This design was run with a modified .lib file in place of the original IHP SG13G2 PDK's. Gate delays, capacitances and power were changed (see the excerpt below), so these are not the results of the original IHP SG13G2. The PDK's .lef, .gds and wire RC files are unchanged.

**src/rtl/fpmul_arb.sv**
```systemverilog
// fpmul_arb: round-robin arbiter sharing one FP multiplier between two requesters.
// Define FPMUL_ARB_TIMEOUT_EN to build the WAIT-state watchdog (abort after TIMEOUT cycles).
module fpmul_arb #(
  parameter int unsigned TIMEOUT = 255
) (
  input  logic        Clk,
  input  logic        Rst,
  input  logic        Req0,
  input  logic [31:0] A0,
  input  logic [31:0] B0,
  input  logic        Req1,
  input  logic [31:0] A1,
  input  logic [31:0] B1,
  output logic        Gnt0,
  output logic        Gnt1,
  output logic        Ack0,
  output logic        Ack1,
  output logic [31:0] P,
  output logic [5:0]  Flags,
  output logic        Err,
  output logic        M_Start,
  output logic [31:0] M_A,
  output logic [31:0] M_B,
  input  logic        M_Done,
  input  logic [31:0] M_P,
  input  logic [5:0]  M_Flags
);

  typedef enum logic [1:0] {IDLE, ISSUE, WAIT, RESP} state_e;

  localparam logic [31:0] QNAN_P     = 32'h7FC0_0000;
  localparam logic [5:0]  QNAN_FLAGS = 6'b001000;

  if (TIMEOUT < 2 || TIMEOUT > 255) begin : g_bad_timeout
    $error("fpmul_arb: TIMEOUT must lie in 2..255");
  end

  state_e      state_q, state_d;
  logic        owner_q;
  logic        last_q;
  logic        first_q;
  logic [31:0] m_a_q, m_b_q, p_q;
  logic [5:0]  flags_q;
  logic        pick;
  logic        accept;
  logic        done_hit;
  logic        timeout_hit;

  // Requester 1 wins alone or on a tie when requester 0 was served last.
  assign pick     = (Req0 && Req1) ? ~last_q : Req1;
  assign accept   = (state_q == IDLE) && (Req0 || Req1);
  // The first WAIT cycle may still show Done from the previous operation.
  assign done_hit = (state_q == WAIT) && !first_q && M_Done;

`ifdef FPMUL_ARB_TIMEOUT_EN
  localparam logic [7:0] WD_LAST = 8'(TIMEOUT - 1);

  logic [7:0] wd_cnt_q;
  logic       err_q;

  assign timeout_hit = (state_q == WAIT) && !done_hit && (wd_cnt_q == WD_LAST);

  always_ff @(posedge Clk) begin
    if (Rst) begin
      wd_cnt_q <= 8'd0;
      err_q    <= 1'b0;
    end else begin
      wd_cnt_q <= (state_q == WAIT) ? wd_cnt_q + 8'd1 : 8'd0;
      if (done_hit) begin
        err_q <= 1'b0;
      end else if (timeout_hit) begin
        err_q <= 1'b1;
      end
    end
  end

  assign Err = err_q;
`else
  assign timeout_hit = 1'b0;
  assign Err         = 1'b0;
`endif

  // NOTE: sequential state uses non-blocking assignments so every register sees pre-edge values.
  always_ff @(posedge Clk) begin
    if (Rst) begin
      state_q <= IDLE;
    end else begin
      state_q <= state_d;
    end
  end

  // NOTE: every always_comb output gets a default first, so no path can infer a latch.
  always_comb begin
    state_d = state_q;
    case (state_q)
      IDLE:    if (accept) state_d = ISSUE;
      ISSUE:   state_d = WAIT;
      WAIT:    if (done_hit || timeout_hit) state_d = RESP;
      RESP:    state_d = IDLE;
      default: state_d = IDLE;
    endcase
  end

  always_comb begin
    M_Start = (state_q == ISSUE);
    Gnt0    = (state_q == ISSUE) && !owner_q;
    Gnt1    = (state_q == ISSUE) &&  owner_q;
    Ack0    = (state_q == RESP)  && !owner_q;
    Ack1    = (state_q == RESP)  &&  owner_q;
  end

  always_ff @(posedge Clk) begin
    if (Rst) begin
      owner_q <= 1'b0;
      last_q  <= 1'b1;
      first_q <= 1'b0;
      m_a_q   <= 32'h0;
      m_b_q   <= 32'h0;
      p_q     <= 32'h0;
      flags_q <= 6'h0;
    end else begin
      first_q <= (state_q == ISSUE);
      if (accept) begin
        owner_q <= pick;
        m_a_q   <= pick ? A1 : A0;
        m_b_q   <= pick ? B1 : B0;
      end
      if (done_hit) begin
        p_q     <= M_P;
        flags_q <= M_Flags;
      end else if (timeout_hit) begin
        p_q     <= QNAN_P;
        flags_q <= QNAN_FLAGS;
      end
      if (state_q == RESP) begin
        last_q <= owner_q;
      end
    end
  end

  assign M_A   = m_a_q;
  assign M_B   = m_b_q;
  assign P     = p_q;
  assign Flags = flags_q;

endmodule
```
**config.mk**
```make
export PLATFORM = ihp-sg13g2
export DESIGN_NAME = fpmul_arb
export DESIGN_NICKNAME = d
export VERILOG_FILES = /design/src/rtl/fpmul_arb.sv
export SDC_FILE = /design/constraint.sdc
export NUM_CORES = 1
export LEC_CHECK = 0
export ABC_AREA = 1
export BUFFER_PORTS_ARGS = -buffer_cell sg13g2_buf_2
export CORE_MARGIN = 25
export CORE_UTILIZATION = 46
export DETAILED_ROUTE_END_ITERATION = 16
export HOLD_SLACK_MARGIN = 0.08
export LIB_FILES = /design/modified/sg13g2_stdcell_typ_1p20V_25C.lib
export PLACE_DENSITY = 0.76
export SKIP_LAST_GASP = 1
export SLEW_MARGIN = 20
export SYNTH_ARGS = -nofsm -noshare
export SYNTH_HDL_FRONTEND = slang
export SYNTH_SLANG_ARGS = --single-unit
```
**constraint.sdc**
```tcl
create_clock -name Clk -period 2.15 [get_ports Clk]
set_clock_uncertainty 0.15 [all_clocks]
set_input_delay 0.1075 -clock Clk [delete_from_list [all_inputs] [get_ports Clk]]
set_output_delay 0.1075 -clock Clk [all_outputs]
set_load 0.03 [all_outputs]
```
**ihp-sg13g2_excerpts/config.mk**
```make
# From ihp-sg13g2/config.mk (excerpt)
# The design's config.mk overrides what is set with ?=.
export DONT_USE_CELLS += \
sg13g2_lgcp_1 \
sg13g2_sighold \
sg13g2_slgcp_1 \
sg13g2_dfrbp_2
export IO_PLACER_V ?= Metal2
export IO_PLACER_H ?= Metal3
export MIN_ROUTING_LAYER    ?= Metal2
export MAX_ROUTING_LAYER    ?= Metal5
```
**ihp-sg13g2_excerpts/tech.lef**
```lef
# From ihp-sg13g2/lef/sg13g2_tech.lef (excerpt)
LAYER Metal1
  TYPE ROUTING ;
  DIRECTION HORIZONTAL ;
  PITCH 0.42 ;
  WIDTH 0.16 ;
END Metal1
LAYER Metal2
  TYPE ROUTING ;
  DIRECTION VERTICAL ;
  PITCH 0.48 ;
  WIDTH 0.20 ;
END Metal2
LAYER Metal3
  TYPE ROUTING ;
  DIRECTION HORIZONTAL ;
  PITCH 0.42 ;
  WIDTH 0.20 ;
END Metal3
LAYER Metal4
  TYPE ROUTING ;
  DIRECTION VERTICAL ;
  PITCH 0.48 ;
  WIDTH 0.20 ;
END Metal4
LAYER Metal5
  TYPE ROUTING ;
  DIRECTION HORIZONTAL ;
  PITCH 0.42 ;
  WIDTH 0.20 ;
END Metal5
# From ihp-sg13g2/lef/sg13g2_stdcell.lef (excerpt)
SITE CoreSite
  CLASS CORE ;
  SIZE 0.48 BY 3.78 ;
END CoreSite
```
**ihp-sg13g2_excerpts/setRC.tcl**
```tcl
# From ihp-sg13g2/setRC.tcl (excerpt)
# Resistance in kohm and capacitance in pF, per um of wire. Final timing uses extracted values instead.
set_layer_rc -layer Metal2 -resistance 2.53519E-03 -capacitance 1.69121E-04
set_layer_rc -layer Metal3 -resistance 1.54329E-03 -capacitance 1.82832E-04
set_layer_rc -layer Metal4 -resistance 6.31424E-04 -capacitance 1.66454E-04
set_layer_rc -layer Metal5 -resistance 6.84051E-04 -capacitance 8.57431E-05
set_wire_rc -signal -resistance 2.07259E-03 -capacitance 1.73072E-04
set_wire_rc -clock -resistance 2.48603E-03 -capacitance 1.44812E-04
```
**ihp-sg13g2_excerpts/modified/cells.lib**
```liberty
/* modified .lib (not the original values) */
/* An excerpt, not the whole library; the values are the modified ones that the flow read. Cells:
   for some kinds of gate, the type with the most instances after synthesis (run 1). Some cells of
   the worst setup path after layout (run 1) are included. Delay tables are given for some arcs of
   that path, cut to the rows and columns near its slews and loads. Further tables are examples,
   with their first few index points only. Everything else is left out. */
/* /design/modified/sg13g2_stdcell_typ_1p20V_25C.lib (modified) */
library (sg13g2_stdcell_typ_1p20V_25C) {
  delay_model : table_lookup;
  capacitive_load_unit (1,pf);
  leakage_power_unit : "1pW";
  time_unit : "1ns";
  voltage_unit : "1V";
  input_threshold_pct_fall : 50;
  input_threshold_pct_rise : 50;
  nom_voltage : 1.2;
  output_threshold_pct_fall : 50;
  output_threshold_pct_rise : 50;
  slew_lower_threshold_pct_fall : 20;
  slew_lower_threshold_pct_rise : 20;
  slew_upper_threshold_pct_fall : 80;
  slew_upper_threshold_pct_rise : 80;
  power_lut_template (POWER_7x7ds1) {
    variable_1 : input_transition_time;
    variable_2 : total_output_net_capacitance;
  }
  lu_table_template (TIMING_DELAY_7x7ds1) {
    variable_1 : input_net_transition;
    variable_2 : total_output_net_capacitance;
  }
  power_lut_template (passive_POWER_7x1ds1) {
    variable_1 : input_transition_time;
  }
  cell (sg13g2_a21oi_1) {
    area : 9.072;
    cell_leakage_power : 141.951;
    pin (Y) {
      direction : "output";
      function : "!((A1*A2)+B1)";
      timing () {
        related_pin : "A1";
        timing_sense : negative_unate;
        timing_type : combinational;
        cell_rise (TIMING_DELAY_7x7ds1) {
          index_1 ("0.0186, 0.0966");
          index_2 ("0.001, 0.0234, 0.039");
          values ( \
            "0.059576, 0.226953, 0.341295", \
            "0.0922627, 0.268176, 0.383056" \
          );
        }
      }
    }
    pin (A1) {
      direction : "input";
      capacitance : 0.00458116;
    }
    pin (A2) {
      direction : "input";
      capacitance : 0.00463522;
    }
    pin (B1) {
      direction : "input";
      capacitance : 0.004375;
    }
  }
  cell (sg13g2_buf_2) {
    area : 9.072;
    cell_leakage_power : 152.498;
    pin (X) {
      direction : "output";
      function : "A";
    }
    pin (A) {
      direction : "input";
      capacitance : 0.00311692;
    }
  }
  cell (sg13g2_buf_4) {
    area : 14.5152;
    pin (X) {
      direction : "output";
      function : "A";
      timing () {
        related_pin : "A";
        timing_sense : positive_unate;
        timing_type : combinational;
        cell_rise (TIMING_DELAY_7x7ds1) {
          index_1 ("0.0186, 0.0966");
          index_2 ("0.001, 0.0936, 0.156");
          values ( \
            "0.126136, 0.26072, 0.339079", \
            "0.20036, 0.33705, 0.415002" \
          );
        }
      }
    }
    pin (A) {
      direction : "input";
      capacitance : 0.00440556;
    }
  }
  cell (sg13g2_dfrbpq_1) {
    area : 48.9888;
    cell_leakage_power : 464.57;
    pin (Q) {
      direction : "output";
      function : "IQ";
      timing () {
        related_pin : "CLK";
        timing_sense : non_unate;
        timing_type : rising_edge;
        cell_rise (TIMING_DELAY_7x7ds1) {
          index_1 ("0.0186, 0.0966");
          index_2 ("0.0234, 0.039");
          values ( \
            "0.281376, 0.336387", \
            "0.329822, 0.38498" \
          );
        }
      }
    }
    pin (CLK) {
      direction : "input";
      capacitance : 0.00279738;
      internal_power () {
        rise_power (passive_POWER_7x1ds1) {
          index_1 ("0.0186, 0.0966, 0.174");
          values ( \
            "0.0114887, 0.0110869, 0.0111144" \
          );
        }
      }
    }
    pin (D) {
      direction : "input";
      capacitance : 0.00143382;
    }
    pin (RESET_B) {
      direction : "input";
      capacitance : 0.00513753;
    }
    ff (IQ,IQN) {
      clear : "RESET_B'";
      clocked_on : "CLK";
      next_state : "D";
    }
  }
  cell (sg13g2_inv_1) {
    area : 5.4432;
    cell_leakage_power : 69.3035;
    pin (Y) {
      direction : "output";
      function : "!(A)";
      timing () {
        related_pin : "A";
        timing_sense : negative_unate;
        timing_type : combinational;
        cell_rise (TIMING_DELAY_7x7ds1) {
          index_1 ("0.0186, 0.0966, 0.174");
          index_2 ("0.001, 0.0234, 0.039");
          values ( \
            "0.0267341, 0.110366, 0.166578", \
            "0.0517834, 0.165593, 0.224045", \
            "0.0642971, 0.209339, 0.274608" \
          );
        }
      }
      internal_power () {
        related_pin : "A";
        rise_power (POWER_7x7ds1) {
          index_1 ("0.0186, 0.0966");
          index_2 ("0.001, 0.0234, 0.039");
          values ( \
            "0.00179168, 0.00230399, 0.00229694", \
            "0.00179115, 0.0020188, 0.00210926" \
          );
        }
      }
    }
    pin (A) {
      direction : "input";
      capacitance : 0.00301082;
    }
  }
  cell (sg13g2_nand2_1) {
    area : 7.2576;
    cell_leakage_power : 99.1196;
    pin (Y) {
      direction : "output";
      function : "!(A*B)";
      timing () {
        related_pin : "B";
        timing_sense : negative_unate;
        timing_type : combinational;
        cell_fall (TIMING_DELAY_7x7ds1) {
          index_1 ("0.0186, 0.0966, 0.174");
          index_2 ("0.001, 0.0234, 0.039");
          values ( \
            "0.0406706, 0.148683, 0.222556", \
            "0.0692455, 0.19147, 0.266252", \
            "0.0858066, 0.227776, 0.306242" \
          );
        }
      }
      internal_power () {
        related_pin : "B";
        rise_power (POWER_7x7ds1) {
          index_1 ("0.0186, 0.0966, 0.174");
          index_2 ("0.001, 0.0234, 0.039");
          values ( \
            "0.00230178, 0.00247588, 0.00244675", \
            "0.00212177, 0.00231524, 0.00232138", \
            "0.00225905, 0.00224248, 0.00228626" \
          );
        }
      }
    }
    pin (A) {
      direction : "input";
      capacitance : 0.00357855;
    }
    pin (B) {
      direction : "input";
      capacitance : 0.00369287;
    }
  }
  cell (sg13g2_nor2_1) {
    area : 7.2576;
    cell_leakage_power : 65.5096;
    pin (Y) {
      direction : "output";
      function : "!(A+B)";
      timing () {
        related_pin : "B";
        timing_sense : negative_unate;
        timing_type : combinational;
        cell_rise (TIMING_DELAY_7x7ds1) {
          index_1 ("0.0186, 0.0966");
          index_2 ("0.001, 0.0234");
          values ( \
            "0.0510389, 0.241753", \
            "0.0839784, 0.292591" \
          );
        }
      }
    }
    pin (A) {
      direction : "input";
      capacitance : 0.00304068;
    }
    pin (B) {
      direction : "input";
      capacitance : 0.00291906;
    }
  }
  cell (sg13g2_nor2_2) {
    area : 10.8864;
    pin (Y) {
      direction : "output";
      function : "!(A+B)";
      timing () {
        related_pin : "B";
        timing_sense : negative_unate;
        timing_type : combinational;
        cell_rise (TIMING_DELAY_7x7ds1) {
          index_1 ("0.0966, 0.174, 0.3294");
          index_2 ("0.039, 0.0648");
          values ( \
            "0.259092, 0.367538", \
            "0.305892, 0.417325", \
            "0.384029, 0.51015" \
          );
        }
      }
    }
    pin (A) {
      direction : "input";
      capacitance : 0.00580332;
    }
    pin (B) {
      direction : "input";
      capacitance : 0.00560432;
    }
  }
  cell (sg13g2_o21ai_1) {
    area : 9.072;
    cell_leakage_power : 169.698;
    pin (Y) {
      direction : "output";
      function : "!((A1+A2)*B1)";
      timing () {
        related_pin : "A2";
        timing_sense : negative_unate;
        timing_type : combinational;
        cell_fall (TIMING_DELAY_7x7ds1) {
          index_1 ("0.0186, 0.0966");
          index_2 ("0.001, 0.0234");
          values ( \
            "0.042075, 0.14303", \
            "0.0669452, 0.180553" \
          );
        }
      }
    }
    pin (A1) {
      direction : "input";
      capacitance : 0.00397843;
    }
    pin (A2) {
      direction : "input";
      capacitance : 0.00394191;
    }
    pin (B1) {
      direction : "input";
      capacitance : 0.00378736;
    }
  }
  cell (sg13g2_tiehi) {
    area : 7.2576;
    cell_leakage_power : 37.743;
    pin (L_HI) {
      direction : "output";
      function : "1";
    }
  }
}
```
# results with the modified .lib
; The excerpt's cells in the synthesized netlist (run 1)
[synth_cells_by_type]
columns = cell_type, count, total_area_um2
row1 = nand2_1, 263, 1908.7
row2 = inv_1, 196, 1066.9
row3 = dfrbpq_1, 107, 5241.8
row4 = nor2_1, 65, 471.7
row5 = o21ai_1, 40, 362.9
row6 = buf_2, 26, 235.9
row7 = nor2_2, 22, 239.5
row8 = buf_4, 2, 29.0
row9 = a21oi_1, 2, 18.1
row10 = tiehi, 1, 7.3
row11 = other types (9), 164, 1747.3
row12 = all cells, 888, 11329.1

; Slew, load and delay along the final worst setup path (run 1)
; Loads are pin plus wire capacitance. Wire resistance can move a delay away from a plain table lookup.
[layout_path_start]
path_type = reg2reg
launch_clock_arrival_ns = 0.6374
[layout_path_arcs]
columns = cell_type, arc, edge_in_out, wire_delay_in_ns, in_slew_ns, fanout, output_load_pF, arc_delay_ns
row1 = dfrbpq_1, CLK -> Q, rise -> rise, 0.0000, 0.0666, 6, 0.0258, 0.3196
row2 = nand2_1, B -> Y, rise -> fall, 0.0003, 0.1407, 2, 0.0116, 0.1417
row3 = nor2_2, B -> Y, fall -> rise, 0.0001, 0.1017, 8, 0.0526, 0.3185
row4 = buf_8, A -> X, rise -> rise, 0.0020, 0.3317, 2, 0.0109, 0.2821
row5 = buf_4, A -> X, rise -> rise, 0.0000, 0.0611, 8, 0.0518, 0.2408
row6 = buf_8, A -> X, rise -> rise, 0.0003, 0.1190, 8, 0.0490, 0.2133
row7 = o21ai_1, A2 -> Y, rise -> fall, 0.0004, 0.0715, 1, 0.0048, 0.0775
row8 = nor2_1, B -> Y, fall -> rise, 0.0000, 0.0702, 1, 0.0039, 0.0990
[layout_path_end]
arrival_time_ns = 2.3332
t_required_ns = 2.4775
path_slack_ns = 0.1443

# results with the modified .lib
==> impl_metrics.csv, run 1 <==
group,metric,value,unit
status,status,"complete, but fails checks",
status,violations,"fanout limit",
finish,layout-drive-gt1-share,0.243,
route,wl_per_cell,25.3,um
floorplanning,die-area,42800,um2
power,p_sw,1.54,mW
clock_network,root_buffer,"buf_8",
floorplanning,dieHeight,207,um
floorplanning,io_pins,279,
hold_path,hp-class,"in2reg",
finish,antennaDiodeCount,0,
synthesis,synthFlopType,"dfrbpq_1",
sta,relSlewSlack,0.855,
route,drt_first_pass_iters,5,
sta,rsz0062_at_grt,"no",
sta,finalMaxSlewViolations,0,
power,p_sw_frac,0.236,
synthesis,ys_seq_area_frac,0.463,
floorplanning,start_util,0.467,
grt,grt_usage,0.118,
finish,layout_commonest_cell,"buf_2",
critical_path,r2r-start,"state_q[1]",
sta,fin_crit,2.01,ns
grt,grt_pass1_vias,7508,
clock_network,cts_buffer_depth,2,
finish,final_nets,1676,
critical_path,crit_fanout,8,
sta,fmax,499,MHz
synthesis,synthCells,888,
critical_path,r2r_end,"P[21]",
critical_path,rrSetupSlack,0.14,ns
clock_network,cts.reportedPaths.clkPinSlew,0.07,ns
route,remaining_drc_errors,0,
power,p_int,5.00,mW
sta,finalSetupViolations,0,
hold_path,hold_path_depth,5,
sta,period_share,0.933,
synthesis,synth_cell_type_count,19,
clock_network,numCtsBuffers,17,
floorplanning,coreArea,24300,um2
power,p_leak,428,nW
route,wl,38200,um
critical_path,startpoint_type,"flip-flop",
power,pwr-share-clk,0.287,
finish,multi_input_area,4210,um2
power,p_per_area,355,nW/um2
sta,drv_fanout,1,
synthesis,avgSynthCellArea,12.8,um2
critical_path,critPathRequiredTime,2.48,ns
route,drt-initial-drc-count,574,
finish,areaGrowthSynthToFinish,62.9,%
grt,overflow,0,
critical_path,critPathKind,"reg2reg",
critical_path,worstRegToRegCells,7,
run,max_cap_viol_count,0,
synthesis,ys_seq_elements,107,
clock_network,tritoncts,"done",
place,hpwl,25500,um
clock_network,htree_levels,4,
grt,antenna_found_initial,0,
sta,whs,0.102,ns
power,ir_drop,8.12,mV
grt,grt_pass1_wl,55700,um
finish,seq_area,5240,um2
finish,utilization,0.761,
floorplanning,num_tap_cells,0,
place,place.gp.congestion,0.604,
place,port_buffers,277,
floorplanning,dieWidth,207,um
grt,grt_start_max_net_pins,17,
power,seqPwrFrac,0.479,
clock_network,clk-insertion-delay-late,0.64,ns
route,ant_nets,0,
critical_path,end_kind,"flip-flop",
finish,fillers,1004,
hold_path,hold-path-endpoint,"owner_q",
synthesis,netlist_area,11300,um2
route,num_vias,7679,
critical_path,critPathLaunch,"state_q[1]",
route,viasPerCell,5.09,
critical_path,crit_arrival,2.33,ns
hold_path,hold_path.startpoint,"Req1",
synthesis,yosys_warnings,1,
power,combPwrFrac,0.235,
sta,tightest_slew,0.363,ns
clock_network,cts.sinks,107,
sta,finalHoldViolCount,0,
finish,final_cell_mix,"buf_2, nand2_1, inv_1",
floorplanning,rows,41,
==> worst max path at each step <==
stage / slack [ns] / end / depth (start not counted)
2_1_floorplan: 0.66 / Gnt0 / 4
3_3_place_gp: 0.30 / P[7] / 7
3_5_place_dp: -0.48 / P[21] / 9
4_1_cts: 0.02 / P[21] / 7
5_1_grt: 0.01 / Gnt1 / 5
6_report: 0.14 / P[21] / 7
==> layer usage <==
metal	up-vias	routed length, um	GRT usage
Metal3	419	16100	0.173
Metal1	3839	-	-
Metal5	-	12	0
Metal2	3415	19500	0.302
Metal4	6	2660	0.0109
==> sequential cells by signal (all words and copies together), names as in the netlist <==
name	count
M_A	32
M_B	32
P	32
Flags	6
state_q	2
first_q	1
last_q	1
owner_q	1
==> what timing repair did <==
item / CTS / global route
gates cloned: 0 / 0
setup endpoints to repair: 14 / 10
setup buffers: 0 / 3
resized for setup: 4 / 3
endpoints found under the hold margin: 105 / 0
hold buffers: 173 / 0
pin swaps: 0 / 1
==> critical path: stages, from the launching register on <==
cell	delay, ns
dfrbpq_1	0.32
nand2_1	0.14
nor2_2	0.32
buf_8	0.28
buf_4	0.24
buf_8	0.21
o21ai_1	0.08
nor2_1	0.10
==> stage by stage <==
step	instances	setup TNS (ns)	worst slack [ns]	instance area [um2]	power, mW
2_1_floorplan	994	0	0.656	12100	4.01
3_3_place_gp	1307	0	0.295	14800	4.44
3_5_place_dp	1311	-3.59	-0.480	14800	4.46
4_1_cts	1505	0	0.0167	18400	6.52
5_1_grt	1508	0	0.0128	18500	6.78
6_report	1508	0	0.144	18500	6.55
==> synth_stat cells (3+ instances only) <==
master,instances,area (um2)
nor2_2,22,240
buf_1,8,58.1
inv_2,3,21.8
dfrbpq_1,107,5240
nor2_1,65,472
nand3_1,128,1160
o21ai_1,40,363
buf_8,19,448
nand2_1,263,1910
inv_1,196,1070
buf_2,26,236
==> power by group through the flow <==
stage / sequential, mW / combinational [mW] / clock, mW
after floorplan: 3.36 / 0.650 / 0
after global placement: 3.18 / 1.26 / 0
after detailed placement: 3.19 / 1.27 / 0
after CTS: 3.13 / 1.49 / 1.90
after global routing: 3.14 / 1.66 / 1.98
final: 3.13 / 1.54 / 1.88
==> cell type report <==
class / instances / share of cell area
multi-input cells: 525 / 0.228
clock buffers: 17 / 0.0406
tie cells: 108 / 0.0425
flip-flops and latches: 107 / 0.284
inverters: 199 / 0.0590
repair buffers: 547 / 0.344
clock inverters: 5 / 0.00148
==> kinds of logic (layout without fill, tap and decap cells) <==
logic type,Yosys count,count (layout),share of synthesized area
flops,107,107,0.463
compound gates,42,42,0.0336
buf+inv,254,768,0.164
simple gates,483,483,0.338
other cells,2,108,0.00128
Note: power is estimated with default switching activity, not from simulation.
==> inputs of run 2 (changes only) <==
--- a/config.mk
+++ b/config.mk
@@ -12,7 +12,7 @@
 export DETAILED_ROUTE_END_ITERATION = 16
 export HOLD_SLACK_MARGIN = 0.08
 export LIB_FILES = /design/modified/sg13g2_stdcell_typ_1p20V_25C.lib
-export PLACE_DENSITY = 0.76
+export PLACE_DENSITY = 0.79
 export SKIP_LAST_GASP = 1
 export SLEW_MARGIN = 20
 export SYNTH_ARGS = -nofsm -noshare
# results with the modified .lib
==> impl_metrics.csv, run 2 (same netlist as run 1, synthesis figures left out) <==
group,metric,value,unit
finish,seq_area,5240,um2
sta,finalSetupViolations,0,
route,viasPerCell,5.10,
sta,finalMaxSlewViolations,0,
route,wl_per_cell,25.2,um
clock_network,numCtsBuffers,17,
run,max_cap_viol_count,0,
sta,fmax,493,MHz
power,seqPwrFrac,0.483,
sta,relSlewSlack,0.818,
critical_path,end_kind,"flip-flop",
clock_network,tritoncts,"done",
route,ant_nets,0,
route,num_vias,7662,
power,combPwrFrac,0.230,
grt,antenna_found_initial,0,
hold_path,hold-path-endpoint,"M_A[17]",
floorplanning,num_tap_cells,0,
critical_path,worstRegToRegCells,6,
finish,layout_commonest_cell,"buf_2",
clock_network,cts.sinks,107,
sta,rsz0062_at_grt,"no",
sta,fin_crit,2.03,ns
hold_path,hold_path.startpoint,"Req0",
grt,grt_usage,0.116,
sta,tns,0,ns
clock_network,root_buffer,"buf_8",
route,top_layer_used,"Metal4",
power,p_sw,1.53,mW
place,place.gp.congestion,0.610,
floorplanning,start_util,0.467,
floorplanning,io_pins,279,
finish,utilization,0.753,
power,p_int,4.96,mW
critical_path,critPathKind,"in2reg",
route,drt-initial-drc-count,652,
power,p_leak,436,nW
grt,grt_pass1_vias,7365,
clock_network,htree_levels,4,
power,p_per_area,356,nW/um2
critical_path,rrSetupSlack,0.15,ns
grt,overflow,0,
clock_network,cts_setup_buffers,0,
clock_network,cts_buffer_depth,2,
finish,finalInstanceArea,18200,um2
grt,grt_start_max_net_pins,17,
status,status,"complete, but fails checks",
critical_path,crit_arrival,2.37,ns
sta,finalHoldViolCount,0,
route,remaining_drc_errors,0,
hold_path,hold_path_depth,7,
status,violations,"fanout limit",
place,place_ws,0.157,ns
hold_path,hp-class,"in2reg",
sta,tightest_slew,0.456,ns
grt,grt_pass1_wl,55000,um
power,ir_drop,4.60,mV
clock_network,clk-insertion-delay-late,0.63,ns
place,postPlaceCellArea,14600,um2
clock_network,cts.reportedPaths.clkPinSlew,0.07,ns
sta,setup_ws,0.123,ns
finish,areaGrowthSynthToFinish,61.1,%
finish,final_nets,1670,
critical_path,startpoint_type,"primary input",
route,drt_first_pass_iters,4,
power,pwr-share-clk,0.287,
floorplanning,dieHeight,207,um
sta,period_share,0.943,
finish,antennaDiodeCount,0,
route,drt-metal2-wl,19100,um
sta,drv_fanout,1,
finish,final_cell_mix,"buf_2, nand2_1, inv_1",
route,wl,37900,um
floorplanning,coreArea,24300,um2
critical_path,r2r-start,"state_q[1]",
finish,layout.cells.non_filler,1502,
power,p_sw_frac,0.236,
place,hpwl,25200,um
place,dp.cells,1306,
route,wl_metal4,2630,um
finish,multi_input_area,4210,um2
finish,layout-drive-gt1-share,0.229,
critical_path,crit_fanout,8,
route,dr_wl_metal3,16100,um
floorplanning,dieWidth,207,um
floorplanning,die-area,42800,um2
critical_path,r2r_end,"P[2]",
place,port_buffers,277,
critical_path,critPathRequiredTime,2.49,ns
floorplanning,rows,41,
finish,fillers,976,
[run 2: cell types whose count changed in the layout (fill, tap and decap cells not counted)]
cell           delta
buf_1            +16
buf_2            -10
buf_4             -7
buf_8             -6
dlygate4sd3_1     +1
[run 2: what timing repair did]
action,CTS,global route
endpoints found under the setup margin,0,17
hold endpoints to repair,105,0
resized for setup,0,4
hold buffers,175,0
[run 2: worst max-delay path by stage]
stage,from,endpoint,slack [ns]
2_1_floorplan,state_q[0],Gnt0,0.66
3_3_place_gp,Req1,M_B[14],0.30
3_5_place_dp,Req1,M_B[15],0.16
4_1_cts,last_q,M_A[27],0.08
5_1_grt,state_q[1],Flags[1],0.004
6_report,Req1,M_B[5],0.12
[run 2: area by class of cell]
type | instances | share of cell area
multi-input combinational | 525 | 0.231
clock buffer | 17 | 0.0411
inverter | 199 | 0.0597
tie | 108 | 0.0430
clock inverter | 5 | 0.00149
timing repair buffer | 541 | 0.337
sequential | 107 | 0.287
[run 2: layer usage]
layer / GRT usage / vias to the layer above
Metal4: 0.0109 / 0
Metal1: - / 3826
Metal2: 0.298 / 3457
Metal3: 0.172 / 379
Metal5: 0 / -
[run 2: power by group through the flow]
stage / logic, mW / registers, mW / clock network, mW
6_report: 1.49 / 3.14 / 1.86
4_1_cts: 1.45 / 3.13 / 1.90
3_3_place_gp: 1.21 / 3.18 / 0
5_1_grt: 1.62 / 3.14 / 1.98
3_5_place_dp: 1.23 / 3.19 / 0
2_1_floorplan: 0.650 / 3.36 / 0
[run 2: per-stage QoR]
step	power, mW	hold slack (ns)
6_report	6.49	0.139
5_1_grt	6.74	0.179
4_1_cts	6.47	0.113
3_5_place_dp	4.42	0.218
3_3_place_gp	4.39	0.223
2_1_floorplan	4.01	0.0255
[run 2: critical path, cell delays in order]
cell and delay, ns:
dlygate4sd3_1 0.63, buf_2 0.27, buf_1 0.41, buf_1 0.46, nand3_1 0.21, nand3_1 0.11, nand2_1 0.09, inv_1 0.06
==> inputs of run 3 (changes only) <==
--- a/config.mk
+++ b/config.mk
@@ -5,14 +5,14 @@
 export SDC_FILE = /design/constraint.sdc
 export NUM_CORES = 1
 export LEC_CHECK = 0
-export ABC_AREA = 1
 export BUFFER_PORTS_ARGS = -buffer_cell sg13g2_buf_2
 export CORE_MARGIN = 25
 export CORE_UTILIZATION = 46
+export CTS_CLUSTER_DIAMETER = 40
 export DETAILED_ROUTE_END_ITERATION = 16
 export HOLD_SLACK_MARGIN = 0.08
 export LIB_FILES = /design/modified/sg13g2_stdcell_typ_1p20V_25C.lib
-export PLACE_DENSITY = 0.79
+export PLACE_DENSITY = 0.8
 export SKIP_LAST_GASP = 1
 export SLEW_MARGIN = 20
 export SYNTH_ARGS = -nofsm -noshare
# results with the modified .lib
==> impl_metrics.csv, run 3 <==
group,metric,value,unit
power,p_per_area,352,nW/um2
sta,relSlewSlack,0.829,
status,violations,"fanout limit, setup timing",
finish,layout-drive-gt1-share,0.270,
synthesis,ys_seq_area_frac,0.487,
sta,period_share,1.03,
clock_network,cts.reportedPaths.clkPinSlew,0.07,ns
sta,drv_fanout,1,
grt,grt_usage,0.146,
synthesis,synthCells,658,
critical_path,critPathKind,"in2reg",
synthesis,yosys_warnings,1,
sta,finalMaxSlewViolations,0,
finish,final_nets,1477,
floorplanning,dieHeight,203,um
floorplanning,start_util,0.468,
route,drt_first_pass_iters,5,
route,wl_per_cell,35.4,um
grt,grt_pass1_vias,8105,
synthesis,avgSynthCellArea,16.4,um2
power,pwr-share-clk,0.295,
synthesis,synth_xor_area_frac,0,
grt,overflow,0,
floorplanning,dieWidth,203,um
clock_network,cts_buffer_depth,2,
clock_network,cts.sinks,107,
sta,fin_crit,2.22,ns
power,p_leak,394,nW
route,drt-initial-drc-count,1048,
critical_path,worstRegToRegCells,5,
synthesis,ys_seq_elements,107,
finish,final_cell_mix,"buf_2, dlygate4sd3_1, a221oi_1",
sta,tns,-0.0684,ns
sta,setup_ws,-0.0684,ns
place,port_buffers,277,
synthesis,synth_cell_type_count,23,
critical_path,crit_arrival,2.41,ns
synthesis,yosys.area.top_type,"dfrbpq_1",
finish,antennaDiodeCount,0,
finish,layout_commonest_cell,"buf_2",
critical_path,rrSetupSlack,-0.06,ns
critical_path,end_kind,"flip-flop",
floorplanning,num_tap_cells,0,
hold_path,hp-class,"in2reg",
critical_path,critPathRequiredTime,2.34,ns
power,p_sw,1.55,mW
critical_path,crit_path_end,"M_B[5]",
clock_network,numCtsBuffers,17,
power,p_int,4.93,mW
power,combPwrFrac,0.230,
synthesis,synth_most_common_cell,"a221oi_1",
route,wl,46300,um
sta,fmax,451,MHz
route,viasPerCell,6.48,
synthesis,synthFlopType,"dfrbpq_1",
route,remaining_drc_errors,0,
synthesis,netlist_area,10800,um2
critical_path,critPathLaunch,"Req0",
power,p_sw_frac,0.239,
grt,antenna_found_initial,0,
grt,grt_start_max_net_pins,17,
synthesis,synth-compound-area-share,0.294,
finish,areaGrowthSynthToFinish,71.2,%
floorplanning,rows,40,
synthesis,synthMuxAreaShare,0.00169,
critical_path,r2r-start,"state_q[1]",
grt,grt_pass1_wl,66400,um
synthesis,synthTopCellsByCount,"a221oi_1, dfrbpq_1, o21ai_1",
floorplanning,io_pins,279,
status,status,"complete, but fails checks",
floorplanning,coreArea,23000,um2
clock_network,clk-insertion-delay-late,0.63,ns
finish,utilization,0.801,
sta,finalHoldViolCount,0,
clock_network,tritoncts,"done",
synthesis,synth-simple-area-share,0.102,
run,max_cap_viol_count,0,
place,place.gp.congestion,0.633,
synthesis,synth_top_area_frac,0.487,
critical_path,r2r_end,"M_B[5]",
power,seqPwrFrac,0.474,
clock_network,htree_levels,4,
finish,fillers,791,
sta,rsz0062_at_grt,"yes",
place,hpwl,28200,um
floorplanning,die-area,41200,um2
sta,tightest_slew,0.428,ns
clock_network,root_buffer,"buf_8",
critical_path,startpoint_type,"primary input",
synthesis,ys_top_cells_by_area,"dfrbpq_1, a221oi_1, o21ai_1",
route,num_vias,8476,
power,ir_drop,7.21,mV
critical_path,crit_fanout,5,
synthesis,synth_comb_area_leader,"compound AO/OA/AOI/OAI gates",
sta,finalSetupViolations,1,
route,ant_nets,0,
-- run 3: per-stage QoR --
| stage | instances | setup slack [ns] | cell area [um2] | total power, mW | hold slack (ns) |
|---|---|---|---|---|---|
| final | 1309 | -0.0684 | 18400 | 6.48 | 0.240 |
| after global routing | 1309 | -0.130 | 18400 | 6.67 | 0.267 |
| after CTS | 1309 | 0.0391 | 18400 | 6.38 | 0.193 |
| after detailed placement | 1112 | 0.0858 | 14700 | 4.31 | 0.237 |
| after global placement | 1111 | 0.161 | 14700 | 4.29 | 0.232 |
| after floorplan | 764 | 0.340 | 11500 | 3.85 | 0.108 |
-- run 3: repair_timing --
item                       in CTS  in global routing
setup endpoints to repair       0                 55
setup buffers                   0                  0
hold buffers                  175                  0
hold endpoints to repair      104                  0
resized for setup               0                 16
-- run 3: final cells by class --
class | instances | area [um2] | share of cell area
Timing Repair Buffer | 611 | 6980 | 0.379
Clock inverter | 5 | 27.2 | 0.00148
Sequential cell | 107 | 5240 | 0.284
Tie cell | 108 | 784 | 0.0425
Inverter | 67 | 367 | 0.0199
Multi-Input combinational cell | 394 | 4280 | 0.232
Clock buffer | 17 | 749 | 0.0406
-- run 3: worst min path at each step --
stage / depth (start not counted) / slack [ns] / start / endpoint
floorplan: 2 / 0.11 / M_Flags[0] / Flags[0]
global placement: 3 / 0.23 / M_P[30] / P[30]
detailed placement: 3 / 0.24 / M_P[0] / P[0]
CTS: 5 / 0.19 / Req1 / M_A[17]
global route: 5 / 0.27 / Req1 / M_A[17]
finish: 5 / 0.24 / Req1 / M_B[18]
-- run 3: metal layers --
| layer | vias up | track usage | wire, um |
|---|---|---|---|
| Metal5 | - | 0 | 22 |
| Metal4 | 14 | 0.0393 | 5910 |
| Metal3 | 712 | 0.184 | 16900 |
| Metal2 | 4038 | 0.390 | 23400 |
| Metal1 | 3712 | - | - |
-- run 3: logic make-up after synthesis --
kind of cell / count (synthesis)
compound gates: 272
buf+inv: 155
simple gates: 121
flops: 107
other cells: 2
mux: 1
-- run 3: critical path, cell delays in order --
cell and delay [ns]:
dlygate4sd3_1 0.67, buf_2 0.21, inv_1 0.23, buf_1 0.30, buf_2 0.29, a221oi_1 0.17
a221oi_1 0.44
-- run 3: power groups by stage --
stage | combinational, mW | clock [mW] | sequential, mW
after floorplan | 0.586 | 0 | 3.26
after global placement | 1.17 | 0 | 3.12
after detailed placement | 1.19 | 0 | 3.12
after CTS | 1.40 | 1.91 | 3.06
after global routing | 1.58 | 2.01 | 3.08
final | 1.49 | 1.91 | 3.07
